`src/rtl/v74x139_pkg.sv`:
```
// Shared types and slot-search helper for the v74x139 scan sequencer.
package v74x139_pkg;

  localparam int SLOT_W    = 2;
  localparam int NUM_SLOTS = 4;

  typedef enum logic [1:0] {
    ST_IDLE   = 2'd0,
    ST_ACTIVE = 2'd1,
    ST_BLANK  = 2'd2
  } state_e;

  typedef struct packed {
    logic [SLOT_W-1:0] idx;
    logic              wrap;
  } slot_pick_t;

  // Next set mask bit after cur, searching cyclically; wrap flags idx <= cur.
  // An empty mask returns cur with wrap set.
  function automatic slot_pick_t next_slot(input logic [SLOT_W-1:0] cur,
                                           input logic [NUM_SLOTS-1:0] mask);
    slot_pick_t        r;
    logic [SLOT_W-1:0] cand;
    logic              found;
    r.idx  = cur;
    r.wrap = 1'b1;
    found  = 1'b0;
    for (int i = 1; i <= NUM_SLOTS; i++) begin
      cand = cur + SLOT_W'(i);
      if (!found && mask[cand]) begin
        r.idx  = cand;
        r.wrap = (cand <= cur);
        found  = 1'b1;
      end
    end
    return r;
  endfunction

endpackage

```
`src/rtl/v74x139_scan_seq_slot_pick.sv`:
```
// Combinational next-enabled-slot search with wrap detection.
module v74x139_slot_pick
  import v74x139_pkg::*;
(
  input  logic [SLOT_W-1:0]    cur_i,
  input  logic [NUM_SLOTS-1:0] mask_i,
  output logic [SLOT_W-1:0]    idx_o,
  output logic                 wrap_o,
  output logic                 any_o
);

  slot_pick_t pick;

  always_comb begin
    pick = next_slot(cur_i, mask_i);
  end

  assign idx_o  = pick.idx;
  assign wrap_o = pick.wrap;
  assign any_o  = |mask_i;

endmodule

```
`src/rtl/v74x139_scan_seq.sv`:
```
// Round-robin scan controller driving G_L/A/B of a 74x139 half-decoder,
// with programmable dwell, fixed blanking gap and slot/frame pulses.
module v74x139_scan_seq
  import v74x139_pkg::*;
#(
  parameter int DWELL_W      = 8,
  parameter int BLANK_CYCLES = 1
) (
  input  logic               CLK,
  input  logic               RESET,
  input  logic               EN,
  input  logic               ONESHOT,
  input  logic [DWELL_W-1:0] DWELL,
  input  logic [3:0]         MASK,
  output logic               G_L,
  output logic               A,
  output logic               B,
  output logic               SLOT_DONE,
  output logic               FRAME_DONE,
  output logic               BUSY,
  output logic [1:0]         dbg_state_o
);

  localparam logic [3:0] BLANK_LOAD = 4'(BLANK_CYCLES - 1);

  state_e              state_q, state_d;
  logic [SLOT_W-1:0]   slot_q, slot_d;
  logic [3:0]          mask_q, mask_d;
  logic [DWELL_W-1:0]  dwell_q, dwell_d;
  logic [DWELL_W-1:0]  dcnt_q, dcnt_d;
  logic [3:0]          bcnt_q, bcnt_d;
  logic                stop_q, stop_d;
  logic                wrap_q, wrap_d;
  logic                gl_q, gl_d;
  logic                busy_q, busy_d;
  logic                sd_q, sd_d;
  logic                fd_q, fd_d;

  logic [SLOT_W-1:0]   nxt_idx, first_idx;
  logic                nxt_wrap, first_wrap, nxt_any, first_any;
  logic [DWELL_W-1:0]  dwell_in;

  // Walking from slot 3 makes the search start at 0, i.e. the lowest set bit.
  v74x139_slot_pick u_pick_next (
    .cur_i  (slot_q),
    .mask_i (mask_q),
    .idx_o  (nxt_idx),
    .wrap_o (nxt_wrap),
    .any_o  (nxt_any)
  );

  v74x139_slot_pick u_pick_first (
    .cur_i  (2'd3),
    .mask_i (MASK),
    .idx_o  (first_idx),
    .wrap_o (first_wrap),
    .any_o  (first_any)
  );

  // Counters hold "cycles remaining minus one", so DWELL=0 and DWELL=1 coincide.
  assign dwell_in = (DWELL == '0) ? '0 : DWELL - DWELL_W'(1);

  always_comb begin
    state_d = state_q;
    slot_d  = slot_q;
    mask_d  = mask_q;
    dwell_d = dwell_q;
    dcnt_d  = dcnt_q;
    bcnt_d  = bcnt_q;
    stop_d  = stop_q;
    wrap_d  = wrap_q;
    sd_d    = 1'b0;
    fd_d    = 1'b0;

    case (state_q)
      ST_IDLE: begin
        if (EN && first_any) begin
          state_d = ST_ACTIVE;
          slot_d  = first_idx;
          mask_d  = MASK;
          dwell_d = dwell_in;
          dcnt_d  = dwell_in;
          stop_d  = 1'b0;
        end
      end

      ST_ACTIVE: begin
        if (!EN) stop_d = 1'b1;
        if (dcnt_q == '0) begin
          state_d = ST_BLANK;
          bcnt_d  = BLANK_LOAD;
          sd_d    = 1'b1;
          fd_d    = nxt_wrap;
          wrap_d  = nxt_wrap;
        end else begin
          dcnt_d = dcnt_q - DWELL_W'(1);
        end
      end

      ST_BLANK: begin
        if (bcnt_q != 4'd0) begin
          bcnt_d = bcnt_q - 4'd1;
          if (!EN) stop_d = 1'b1;
        end else if (stop_q || !EN || (ONESHOT && wrap_q)) begin
          state_d = ST_IDLE;
        end else if (wrap_q) begin
          // Frame boundary: pick up fresh MASK/DWELL from the inputs.
          if (first_any) begin
            state_d = ST_ACTIVE;
            slot_d  = first_idx;
            mask_d  = MASK;
            dwell_d = dwell_in;
            dcnt_d  = dwell_in;
            stop_d  = 1'b0;
          end else begin
            state_d = ST_IDLE;
          end
        end else begin
          state_d = ST_ACTIVE;
          slot_d  = nxt_idx;
          dcnt_d  = dwell_q;
          stop_d  = 1'b0;
        end
      end

      default: state_d = ST_IDLE;
    endcase

    gl_d   = (state_d != ST_ACTIVE);
    busy_d = (state_d != ST_IDLE);
  end

  always_ff @(posedge CLK or posedge RESET) begin
    if (RESET) begin
      state_q <= ST_IDLE;
      slot_q  <= '0;
      mask_q  <= '0;
      dwell_q <= '0;
      dcnt_q  <= '0;
      bcnt_q  <= '0;
      stop_q  <= 1'b0;
      wrap_q  <= 1'b0;
      gl_q    <= 1'b1;
      busy_q  <= 1'b0;
      sd_q    <= 1'b0;
      fd_q    <= 1'b0;
    end else begin
      state_q <= state_d;
      slot_q  <= slot_d;
      mask_q  <= mask_d;
      dwell_q <= dwell_d;
      dcnt_q  <= dcnt_d;
      bcnt_q  <= bcnt_d;
      stop_q  <= stop_d;
      wrap_q  <= wrap_d;
      gl_q    <= gl_d;
      busy_q  <= busy_d;
      sd_q    <= sd_d;
      fd_q    <= fd_d;
    end
  end

  assign G_L         = gl_q;
  assign A           = slot_q[0];
  assign B           = slot_q[1];
  assign SLOT_DONE   = sd_q;
  assign FRAME_DONE  = fd_q;
  assign BUSY        = busy_q;
  assign dbg_state_o = state_q;

endmodule

```
`config.mk`:
```
export PLATFORM = ihp-sg13g2
export DESIGN_NAME = v74x139_scan_seq
export DESIGN_NICKNAME = d
export VERILOG_FILES = /design/src/rtl/v74x139_pkg.sv /design/src/rtl/v74x139_scan_seq_slot_pick.sv /design/src/rtl/v74x139_scan_seq.sv
export SDC_FILE = /design/constraint.sdc
export NUM_CORES = 1
export LEC_CHECK = 0
export ABC_AREA = 1
export BUFFER_PORTS_ARGS = -buffer_cell sg13g2_buf_2
export CAP_MARGIN = 25
export CORE_ASPECT_RATIO = 0.7
export CORE_MARGIN = 24
export CORE_UTILIZATION = 53
export DETAILED_ROUTE_END_ITERATION = 8
export PLACE_DENSITY = 0.75
export SLEW_MARGIN = 20
export SYNTH_ARGS = -nofsm -noshare
export SYNTH_HDL_FRONTEND = slang
export SYNTH_SLANG_ARGS = --single-unit
```
`constraint.sdc`:
```
create_clock -name CLK -period 1.1 [get_ports CLK]
set_input_delay 0.22 -clock CLK [delete_from_list [all_inputs] [get_ports CLK]]
set_output_delay 0.22 -clock CLK [all_outputs]
set_load 0.01 [all_outputs]
```
==> qor.yml, run 1 <==
drt:
  wire_per_inst_um: 21.7
  drt_pass1_iterations: 4
  vias: 2314
  wirelength_mm: 8.83
  postRouteAntennaNets: 0
  remaining_drc_errors: 0
  viasPerCell: 5.70
  drt_iter0_drc: 158
worst_setup_path:
  crit_slowest_cell: "dfrbpq_2"
  r2r-start: "dcnt_q[0]$_DFFE_PP0P_"
  crit_fanout: 4
  critPathLaunch: "dcnt_q[0]$_DFFE_PP0P_"
  max_stage_delay_ns: 0.19
  cp.required_ns: 1.21
  critPathKind: "flip-flop to flip-flop"
  crit_chain: "buf_1 > nor3_2 > nand4_1 > nand2_1 > nand2_1 > a21oi_1 > nand2_1 > nand2_2 > nand2_1"
  path_buf_inv: 1
  cp-start-kind: "flip-flop"
  cp_top_family: "simple AND/OR/NAND/NOR gates"
  timing.critical_path.mode_cell: "nand2_1"
  worstSetupEndpointType: "flip-flop"
  arrival_ns: 1.35
timing:
  clock_skew_ns: 0.00836
  worst_slack_ns: -0.143
  drv_slew: 0
  setup_viol: 29
  drv_fanout: 0
  max_freq_mhz: 804
  tightest_slew_ns: 0.257
  post-route-period-util_pct: 113
  fin_crit_ns: 1.24
  max-slew-margin-rel_pct: 89.7
  rsz0062_at_grt: "yes"
  finalHoldViolCount: 0
cts:
  cts_tree: "done"
  postCtsHoldBufs: 0
  cts_made_buffers: 9
  clock_path_buffers: 2
  cts_root_buffer: "buf_4"
  path_clk_slew_ns: 0.04
  clock_latency_ns: 0.22
  clock_sinks: 34
  htreeDepth: 3
global_routing:
  grt_max_degree: 9
  antenna_found_initial: 0
  grt_pass1_wl_mm: 12.7
  grt_pass1_vias: 2225
  grt_overflow_total: 0
  gr-usage-all-layers_pct: 6.39
worst_hold_path:
  hold_start: "MASK[2]"
  hold_path.class: "primary input to flip-flop"
place:
  io_buffers: 23
  dpl-instance-area_sq_um: 4540
  place_inst: 379
  place_ws_ns: -0.152
  hpwl_mm: 5.99
  globalplace.congestion: 0.489
floorplan:
  num_tap_cells: 0
  core_area_sq_um: 6420
  die_y_um: 118
  initial_core_util_pct: 58.1
  die_area_sq_um: 17500
  dieWidth_um: 148
  io_pins: 24
  core.rowCount: 17
outcome:
  violations: "setup timing"
  status: "complete, but fails checks"
synth:
  synth_area_sq_um: 3730
  yosysWarnings: 1
  yosysSeqAreaShare_pct: 44.7
  synth_flop_cell: "dfrbpq_1"
  synth.distinct_cells: 25
  synth_fp_nets: 300
  synth_area_per_cell_sq_um: 13.1
  ys_seq_elements: 34
  postSynthCellCount: 284
finish:
  diodes: 0
  nets: 418
  final_util_pct: 80.1
  fillers: 275
  drive_above_1_share_pct: 29.3
  fin_area_sq_um: 5140
  final_cell_count_no_fill: 406
  syn2layout_area_growth_pct: 37.9
power_and_ir_drop:
  power_density_nw_per_um2: 1280
  ir_drop_mv: 12.8
  power.leakage_uw: 0.118
flow_run:
  max-cap-violations: 0
## registers in the layout, indices dropped and copies added (netlist names)
name / count
BUSY: 1
FRAME_DONE: 1
G_L: 1
SLOT_DONE: 1
bcnt_q: 4
dbg_state_o: 2
dcnt_q: 8
dwell_q: 8
mask_q: 4
slot_q: 2
stop_q: 1
wrap_q: 1
## where the power goes
| part | total, uW | internal [uW] | switching [uW] |
|---|---|---|---|
| Clock | 636 | 316 | 320 |
| Sequential | 2690 | 2450 | 235 |
| Combinational | 3260 | 1470 | 1790 |
| Total | 6580 | 4240 | 2350 |
## through the flow
stage | setup TNS [ns] | hold slack (ns) | power (uW)
final | -1.69 | 0.234 | 6580
after floorplan | -0.110 | 0.261 | 4130
after global placement | -2.04 | 0.282 | 5020
after global routing | -5.01 | 0.214 | 7000
after detailed placement | -2.96 | 0.284 | 5110
after CTS | -0.325 | 0.222 | 6000
## cell families (layout without fill, tap and decap cells)
group	Yosys count	after routing	synth area share (%)
flip-flops	34	34	44.7
AND/OR/NAND/NOR	140	140	30.1
XOR/XNOR	8	8	3.12
AO/OA/AOI/OAI	50	50	12.7
buffers and inverters	51	173	8.81
multiplexers	1	1	0.487
## worst paths after layout
check / endpoint / cells past startpoint / slack, ns
max reg2reg: dcnt_q[6]$_DFFE_PP0P_ / 9 / -0.14
min reg2reg: dwell_q[4]$_DFFE_PP0P_ / 2 / 0.30
max in group asynchronous: bcnt_q[3]$_DFFE_PP0P_ / 3 / 0.53
min in group asynchronous: BUSY$_DFF_PP0_ / 2 / 0.42
min: mask_q[2]$_DFFE_PP0P_ / 2 / 0.23
max: dcnt_q[6]$_DFFE_PP0P_ / 9 / -0.14
## repair_timing
| action | CTS | global route |
|---|---|---|
| gates resized for setup | 32 | 43 |
| setup buffers | 5 | 8 |
| pin swaps | 8 | 13 |
| setup endpoints to repair | 26 | 31 |
## routing by layer
layer / part of all wire [%] / wire length (um) / vias up / GRT usage, %
Metal2: 47 / 4110 / 1023 / 14.7
Metal3: 45 / 3990 / 113 / 11.2
Metal5: 0.32 / 28 / - / 0
Metal1: - / - / 1174 / -
Metal4: 8.0 / 705 / 4 / 0
## cell usage in the layout (no fill, tap or decap), types with 8 or more instances in the layout
cell type  synthesis  layout
buf_1              0      66
nand2_1           85      64
inv_1             42      43
buf_2              4      31
dfrbpq_1          34      29
nand2_2            0      21
nand3_1           20      20
o21ai_1           18      18
buf_4              1      13
a21oi_2            1      12
a21oi_1           23      12
buf_8              1      11
nor2_2             5      10
nor2_1            13       8
## cell usage after synthesis, drive strengths merged (3+ instances only)
| master | count | area share, % |
|---|---|---|
| nand2 | 85 | 17 |
| inv | 45 | 6.8 |
| dfrbpq | 34 | 45 |
| a21oi | 24 | 6.0 |
| nand3 | 20 | 4.9 |
| nor2 | 18 | 4.0 |
| o21ai | 18 | 4.4 |
| a22oi | 7 | 2.0 |
| xnor2 | 7 | 2.7 |
| buf | 6 | 2.0 |
| nand2b | 6 | 1.5 |
| nor3 | 5 | 1.6 |
| nor2b | 3 | 0.73 |
## layout make-up
cell class | instances | area [sq um] | share of cell area, %
Sequential cell | 34 | 1670 | 32.6
Clock inverter | 6 | 32.7 | 0.635
Clock buffer | 9 | 131 | 2.54
Multi-Input combinational cell | 199 | 1910 | 37.2
Inverter | 45 | 267 | 5.19
Timing Repair Buffer | 113 | 1120 | 21.8
Power figures use the tool's default switching activity.
==> run 2: changes to the inputs <==
--- a/config.mk
+++ b/config.mk
@@ -13,6 +13,7 @@
 export CORE_UTILIZATION = 53
 export DETAILED_ROUTE_END_ITERATION = 8
 export PLACE_DENSITY = 0.75
+export SETUP_SLACK_MARGIN = 0.3
 export SLEW_MARGIN = 20
 export SYNTH_ARGS = -nofsm -noshare
 export SYNTH_HDL_FRONTEND = slang
==> run 2 against run 1 <==
  * The run still ends with setup timing unresolved
  * Hold slack worse by 0.033 ns
  * Routed wire length down 11%
  * Critical path depth up 2
  * Critical path type unchanged
  * Power fell by 2.5%
  * Global-route usage shrank 0.15 points
  * Largest power group unchanged
  * Sequential cell count is the same
  * Cell count fell by 0.25%
==> qor.yml, run 2 (synthesis gave the netlist of run 1 again) <==
floorplan:
  die_area_sq_um: 17500  # unchanged
  core.rowCount: 17  # unchanged
  dieWidth_um: 148  # unchanged
  num_tap_cells: 0  # unchanged
  core_area_sq_um: 6420  # unchanged
  initial_core_util_pct: 58.1  # unchanged
  die_y_um: 118  # unchanged
  io_pins: 24  # unchanged
worst_hold_path:
  hold_path.class: "primary input to flip-flop"  # unchanged
  hold_start: "DWELL[7]"  # was MASK[2]
timing:
  worst_slack_ns: -0.0451  # was -0.143 ns
  finalHoldViolCount: 0  # unchanged
  hold-worst-slack_ns: 0.201  # was 0.234 ns
  post-route-period-util_pct: 104  # was 113%
  max_freq_mhz: 873  # was 804 MHz
  drv_fanout: 0  # unchanged
  clock_skew_ns: 0.0104  # was 0.00836 ns
  tightest_slew_ns: 0.216  # was 0.257 ns
  drv_slew: 0  # unchanged
  setup_tns_ns: -0.256  # was -1.69 ns
  rsz0062_at_grt: "yes"  # unchanged
  fin_crit_ns: 1.15  # was 1.24 ns
  max-slew-margin-rel_pct: 91.4  # was 89.7%
  setup_viol: 15  # was 29
flow_run:
  max-cap-violations: 0  # unchanged
cts:
  clock_latency_ns: 0.23  # was 0.22 ns
  path_clk_slew_ns: 0.05  # was 0.04 ns
  clock_path_buffers: 2  # unchanged
  cts_tree: "done"  # unchanged
  cts_root_buffer: "buf_4"  # unchanged
  postCtsHoldBufs: 0  # unchanged
  htreeDepth: 3  # unchanged
  cts_made_buffers: 9  # unchanged
  clock_sinks: 34  # unchanged
finish:
  drive_above_1_share_pct: 31.6  # was 29.3%
  reg_top3: "dcnt_q x8, dwell_q x8"  # unchanged
  fillers: 281  # was 275
  final_common_cell: "nand2_1"  # was buf_1
  fin_area_sq_um: 5090  # was 5140 sq um
  syn2layout_area_growth_pct: 36.7  # was 37.9%
  nets: 416  # was 418
  layout_common_cells: "nand2_1 (66), buf_1 (62), buf_2 (39)"  # was buf_1 (66), nand2_1 (64), inv_1 (43)
  diodes: 0  # unchanged
  final_util_pct: 79.4  # was 80.1%
power_and_ir_drop:
  ir_drop_mv: 10.4  # was 12.8 mV
  power.leakage_uw: 0.119  # was 0.118 uW
  power_density_nw_per_um2: 1260  # was 1280 nW/um^2
  power_uw: 6420  # was 6580 uW
drt:
  vias: 2185  # was 2,314
  postRouteAntennaNets: 0  # unchanged
  viasPerCell: 5.40  # was 5.70
  drt_iter0_drc: 155  # was 158
  remaining_drc_errors: 0  # unchanged
  drt_pass1_iterations: 4  # unchanged
  wire_per_inst_um: 19.3  # was 21.7 um
  wirelength_mm: 7.83  # was 8.83 mm
worst_setup_path:
  critPathKind: "flip-flop to flip-flop"  # unchanged
  crit_fanout: 4  # unchanged
  r2r-start: "dcnt_q[0]$_DFFE_PP0P_"  # unchanged
  worstSetupEndpointType: "flip-flop"  # unchanged
  arrival_ns: 1.25  # was 1.35 ns
  cp.required_ns: 1.20  # was 1.21 ns
  cp-start-kind: "flip-flop"  # unchanged
  critPathLaunch: "dcnt_q[0]$_DFFE_PP0P_"  # unchanged
place:
  dpl-instance-area_sq_um: 4470  # was 4540 sq um
  globalplace.congestion: 0.494  # was 0.489
  hpwl_mm: 5.78  # was 5.99 mm
  io_buffers: 23  # unchanged
outcome:
  status: "complete, but fails checks"  # unchanged
  violations: "setup timing"  # unchanged
global_routing:
  gr-usage-all-layers_pct: 6.24  # was 6.39%
  grt_pass1_wl_mm: 12.3  # was 12.7 mm
  grt_overflow_total: 0  # unchanged
  grt_pass1_vias: 2212  # was 2,225
  antenna_found_initial: 0  # unchanged
  grt_max_degree: 9  # unchanged
run 2: metal layers:
metal / global-route usage (%) / vias up / wire length (um)
Metal4: 0.209 / 0 / 342
Metal3: 11.4 / 64 / 3840
Metal2: 13.6 / 956 / 3640
Metal5: 0 / - / 0
Metal1: - / 1165 / -
run 2: worst paths after layout:
kind                                     endpoint  slack (ns)  cells past startpoint
hold / removal             dwell_q[7]$_DFFE_PP0P_        0.20                      3
max in group asynchronous   bcnt_q[2]$_DFFE_PP0P_        0.55                      3
setup reg to reg            bcnt_q[2]$_DFFE_PP0P_       -0.05                     11
setup / recovery            bcnt_q[2]$_DFFE_PP0P_       -0.05                     11
min in group asynchronous  dwell_q[6]$_DFFE_PP0P_        0.25                      2
hold reg to reg            dwell_q[0]$_DFFE_PP0P_        0.29                      2
run 2: timing repair:
action	in CTS	in global routing
setup endpoints to repair	38	38
pin swaps	5	6
setup buffers	9	8
gates resized for setup	21	48
run 2: metrics by stage:
stage,std cells,worst slack (ns)
detailed placement,372,-0.146
global route,405,-0.175
global placement,372,-0.131
CTS,397,-0.0263
floorplan,284,-0.0275
finish,405,-0.0451
run 2: layout make-up:
class / count / area, sq um / area share, %
clock inverters: 6 / 32.7 / 0.641
flip-flops and latches: 34 / 1680 / 32.9
inverters: 45 / 294 / 5.77
multi-input cells: 199 / 1920 / 37.6
clock buffers: 10 / 138 / 2.71
repair buffers: 111 / 1040 / 20.4
run 2: worst max-delay path, stage by stage (launching register included):
cell	delay [ns]
dfrbpq_2	0.19
nor2_2	0.06
nand3_1	0.10
nor3_2	0.10
nand3_1	0.11
buf_1	0.09
buf_2	0.09
nand2_2	0.04
nand2_2	0.10
inv_4	0.06
nand2_2	0.04
o21ai_1	0.04
run 2: power breakdown:
part | internal [uW] | total (uW) | switching, uW
sequential | 2450 | 2680 | 229
combinational | 1390 | 3080 | 1690
clock | 326 | 653 | 327
==> run 3: changes to the inputs <==
--- a/config.mk
+++ b/config.mk
@@ -5,14 +5,12 @@
 export SDC_FILE = /design/constraint.sdc
 export NUM_CORES = 1
 export LEC_CHECK = 0
-export ABC_AREA = 1
 export BUFFER_PORTS_ARGS = -buffer_cell sg13g2_buf_2
-export CAP_MARGIN = 25
 export CORE_ASPECT_RATIO = 0.7
 export CORE_MARGIN = 24
 export CORE_UTILIZATION = 53
 export DETAILED_ROUTE_END_ITERATION = 8
-export PLACE_DENSITY = 0.75
+export PLACE_DENSITY = 0.79
 export SETUP_SLACK_MARGIN = 0.3
 export SLEW_MARGIN = 20
 export SYNTH_ARGS = -nofsm -noshare
==> run 3 against run 2 <==
  * The flow still finishes with violations (setup timing)
  * Register-to-register slack got worse by 0.12 ns
  * Die area fell by 2.3%
  * Clock skew fell by 0.0039 ns
  * Cell count fell by 21%
  * First-iteration DRC count fell by 25%
  * Critical endpoint is now dcnt_q[4]$_DFFE_PP0P_
  * Highest routed layer is now Metal5
==> qor.yml, run 3 <==
outcome:
  status: "complete, but fails checks"  # unchanged
  violations: "setup timing"  # unchanged
global_routing:
  grt_pass1_wl_mm: 11.4  # was 12.3 mm
  grt_max_degree: 9  # unchanged
  grt_pass1_vias: 1952  # was 2,212
  grt_overflow_total: 0  # unchanged
  gr-usage-all-layers_pct: 5.88  # was 6.24%
  antenna_found_initial: 0  # unchanged
worst_setup_path:
  crit_slowest_cell: "dfrbpq_2"  # unchanged
  crit_chain: "nor4_2 > buf_2 > nand4_1 > a22oi_1 > buf_2 > a21oi_2 > inv_4 > mux2_1"  # was nor2_2 > nand3_1 > nor3_2 > nand3_1 > buf_1 > buf_2 > nand2_2 > nand2_2 > inv_4 > nand2_2 > o21ai_1
  cp-start-kind: "flip-flop"  # unchanged
  arrival_ns: 1.37  # was 1.25 ns
  worstSetupEndpointType: "flip-flop"  # unchanged
  timing.critical_path.mode_cell: "buf_2"  # was nand2_2
  crit_fanout: 6  # was 4
  cp.required_ns: 1.21  # was 1.20 ns
  max_stage_delay_ns: 0.19  # about the same
  critPathKind: "flip-flop to flip-flop"  # unchanged
drt:
  postRouteAntennaNets: 0  # unchanged
  vias: 1882  # was 2,185
  drt_pass1_iterations: 4  # unchanged
  wire_per_inst_um: 22.1  # was 19.3 um
  routed-wl-metal4_um: 222  # was 342 um
  wirelength_mm: 7.07  # was 7.83 mm
  remaining_drc_errors: 0  # unchanged
  wl_metal2_mm: 3.44  # was 3.64 mm
  viasPerCell: 5.88  # was 5.40
  drt_iter0_drc: 117  # was 155
  dr_wl_metal3_mm: 3.40  # was 3.84 mm
power_and_ir_drop:
  ir_drop_mv: 12.0  # was 10.4 mV
  switchingPower_uw: 1370  # was 2250 uW
  clkPwrFrac_pct: 12.2  # was 10.2%
  p_seq_share_pct: 50.7  # was 41.8%
  switching_share_pct: 26.7  # was 35.0%
  power_uw: 5140  # was 6420 uW
  p_int_uw: 3760  # was 4170 uW
  power_density_nw_per_um2: 1080  # was 1260 nW/um^2
  power.leakage_uw: 0.135  # was 0.119 uW
  p_comb_share_pct: 37.1  # was 48.0%
finish:
  final_common_cell: "buf_1"  # was nand2_1
  syn2layout_area_growth_pct: 32.0  # was 36.7%
  fin_area_sq_um: 4740  # was 5090 sq um
  diodes: 0  # unchanged
  drive_above_1_share_pct: 25.6  # was 31.6%
  reg_top3: "dcnt_q x8, dwell_q x8"  # unchanged
  layout_common_cells: "buf_1 (56), buf_2 (31), dfrbpq_1 (26)"  # was nand2_1 (66), buf_1 (62), buf_2 (39)
  final_cell_count_no_fill: 320  # was 405
  nets: 331  # was 416
  fillers: 278  # was 281
timing:
  setup_tns_ns: -2.83  # was -0.256 ns
  max_freq_mhz: 793  # was 873 MHz
  clock_skew_ns: 0.00649  # was 0.0104 ns
  finalHoldViolCount: 0  # unchanged
  hold-worst-slack_ns: 0.207  # was 0.201 ns
  worst_slack_ns: -0.160  # was -0.0451 ns
  post-route-period-util_pct: 115  # was 104%
  max-slew-margin-rel_pct: 91.4  # about the same
  drv_fanout: 0  # unchanged
  rsz0062_at_grt: "yes"  # unchanged
  fin_crit_ns: 1.26  # was 1.15 ns
  drv_slew: 0  # unchanged
  setup_viol: 27  # was 15
  tightest_slew_ns: 0.215  # was 0.216 ns
floorplan:
  core.rowCount: 17  # unchanged
  die_area_sq_um: 17100  # was 17,500 sq um
  dieWidth_um: 146  # was 148 um
  die_y_um: 117  # was 118 um
  initial_core_util_pct: 56.8  # was 58.1%
  num_tap_cells: 0  # unchanged
  io_pins: 24  # unchanged
  core_area_sq_um: 6320  # was 6420 sq um
worst_hold_path:
  hold_path.class: "primary input to flip-flop"  # unchanged
place:
  hpwl_mm: 5.45  # was 5.78 mm
  globalplace.congestion: 0.483  # was 0.494
  place_inst: 290  # was 372
  io_buffers: 23  # unchanged
  dpl-instance-area_sq_um: 4250  # was 4470 sq um
synth:
  synth.distinct_cells: 31  # was 25
  synth_area_sq_um: 3590  # was 3730 sq um
  synth_flop_cell: "dfrbpq_1"  # unchanged
  synth_fp_nets: 227  # was 300
  yosys.area.top_type_share_pct: 46.4  # was 44.7%
  ys_top_cells_by_area: "dfrbpq_1 (46%), mux2_1 (11%), o21ai_1 (6.1%)"  # was dfrbpq_1 (45%), nand2_1 (17%), inv_1 (6.1%)
  synth_most_common_cell: "dfrbpq_1"  # was nand2_1
  yosysSeqAreaShare_pct: 46.4  # was 44.7%
  yosysTopAreaCell: "dfrbpq_1"  # unchanged
  synth_area_per_cell_sq_um: 17.0  # was 13.1 sq um
  postSynthCellCount: 211  # was 284
  yosysWarnings: 1  # unchanged
  yosys-top-cells-count: "dfrbpq_1 (34), o21ai_1 (24), mux2_1 (21)"  # was nand2_1 (85), inv_1 (42), dfrbpq_1 (34)
  ys_seq_elements: 34  # unchanged
cts:
  cts_root_buffer: "buf_4"  # unchanged
  clock_latency_ns: 0.23  # about the same
  htreeDepth: 3  # unchanged
  clock_path_buffers: 2  # unchanged
  cts_made_buffers: 9  # unchanged
  clock_sinks: 34  # unchanged
  postCtsHoldBufs: 0  # unchanged
  cts_tree: "done"  # unchanged
  path_clk_slew_ns: 0.04  # was 0.05 ns
flow_run:
  max-cap-violations: 0  # unchanged
==> run 3: final cells by class <==
cell class / count / area (sq um) / area share, %
clock buffer: 10 / 138 / 2.91
inverter: 13 / 83.5 / 1.76
timing repair buffer: 99 / 978 / 20.6
clock inverter: 6 / 32.7 / 0.689
multi-input combinational: 158 / 1830 / 38.6
sequential: 34 / 1680 / 35.4
==> run 3: final timing paths <==
kind	start	cells past startpoint	slack, ns	endpoint
worst max-delay path	bcnt_q[3]$_DFFE_PP0P_	8	-0.16	dcnt_q[4]$_DFFE_PP0P_
worst min-delay path	MASK[3]	2	0.21	mask_q[3]$_DFFE_PP0P_
worst max register to register	bcnt_q[3]$_DFFE_PP0P_	8	-0.16	dcnt_q[4]$_DFFE_PP0P_
worst min register to register	dcnt_q[5]$_DFFE_PP0P_	2	0.30	dcnt_q[5]$_DFFE_PP0P_
max in group asynchronous	RESET	3	0.55	SLOT_DONE$_DFF_PP0_
min in group asynchronous	RESET	2	0.26	dcnt_q[5]$_DFFE_PP0P_
==> run 3: metrics by stage <==
stage / util (%) / worst slack [ns]
2_1_floorplan: - / -0.0856
3_3_place_gp: 67.3 / -0.202
3_5_place_dp: 67.3 / -0.215
4_1_cts: 72.8 / -0.137
5_1_grt: 75.0 / -0.226
6_report: 75.0 / -0.160
==> run 3: routing by layer <==
layer   up-vias  part of all wire, %  global-route usage [%]
Metal5        -                 0.20                       0
Metal4        5                  3.1                       0
Metal3       58                   48                    10.4
Metal2      810                   49                    13.5
Metal1     1009                    -                       -
==> run 3: what timing repair did <==
action / CTS / global route
setup buffers: 8 / 6
pin swaps: 5 / 7
setup endpoints to repair: 38 / 38
resized for setup: 20 / 18
==> run 3: logic make-up after synthesis <==
| kind of cell | after synthesis | share of synthesized area (%) |
|---|---|---|
| AND/OR/NAND/NOR | 75 | 20.5 |
| AO/OA/AOI/OAI | 57 | 16.5 |
| flip-flops | 34 | 46.4 |
| multiplexers | 21 | 10.6 |
| buffers and inverters | 19 | 4.04 |
| XOR/XNOR | 5 | 2.02 |
==> run 3: power groups by stage <==
stage               clock, uW  sequential, uW  combinational, uW
floorplan                   0            2560               1120
global placement            0            2580               1540
detailed placement          0            2600               1590
CTS                       639            2600               1740
global route              706            2650               2090
finish                    626            2600               1910
==> run 3: worst max-delay path: cells and delay by family (launching register included) <==
family	cells	cell delay, ns
muxes	1	0.17
and+or+nand+nor	2	0.29
DFF	1	0.19
buffers and inverters	3	0.31
AOI/OAI and AO/OA	2	0.18
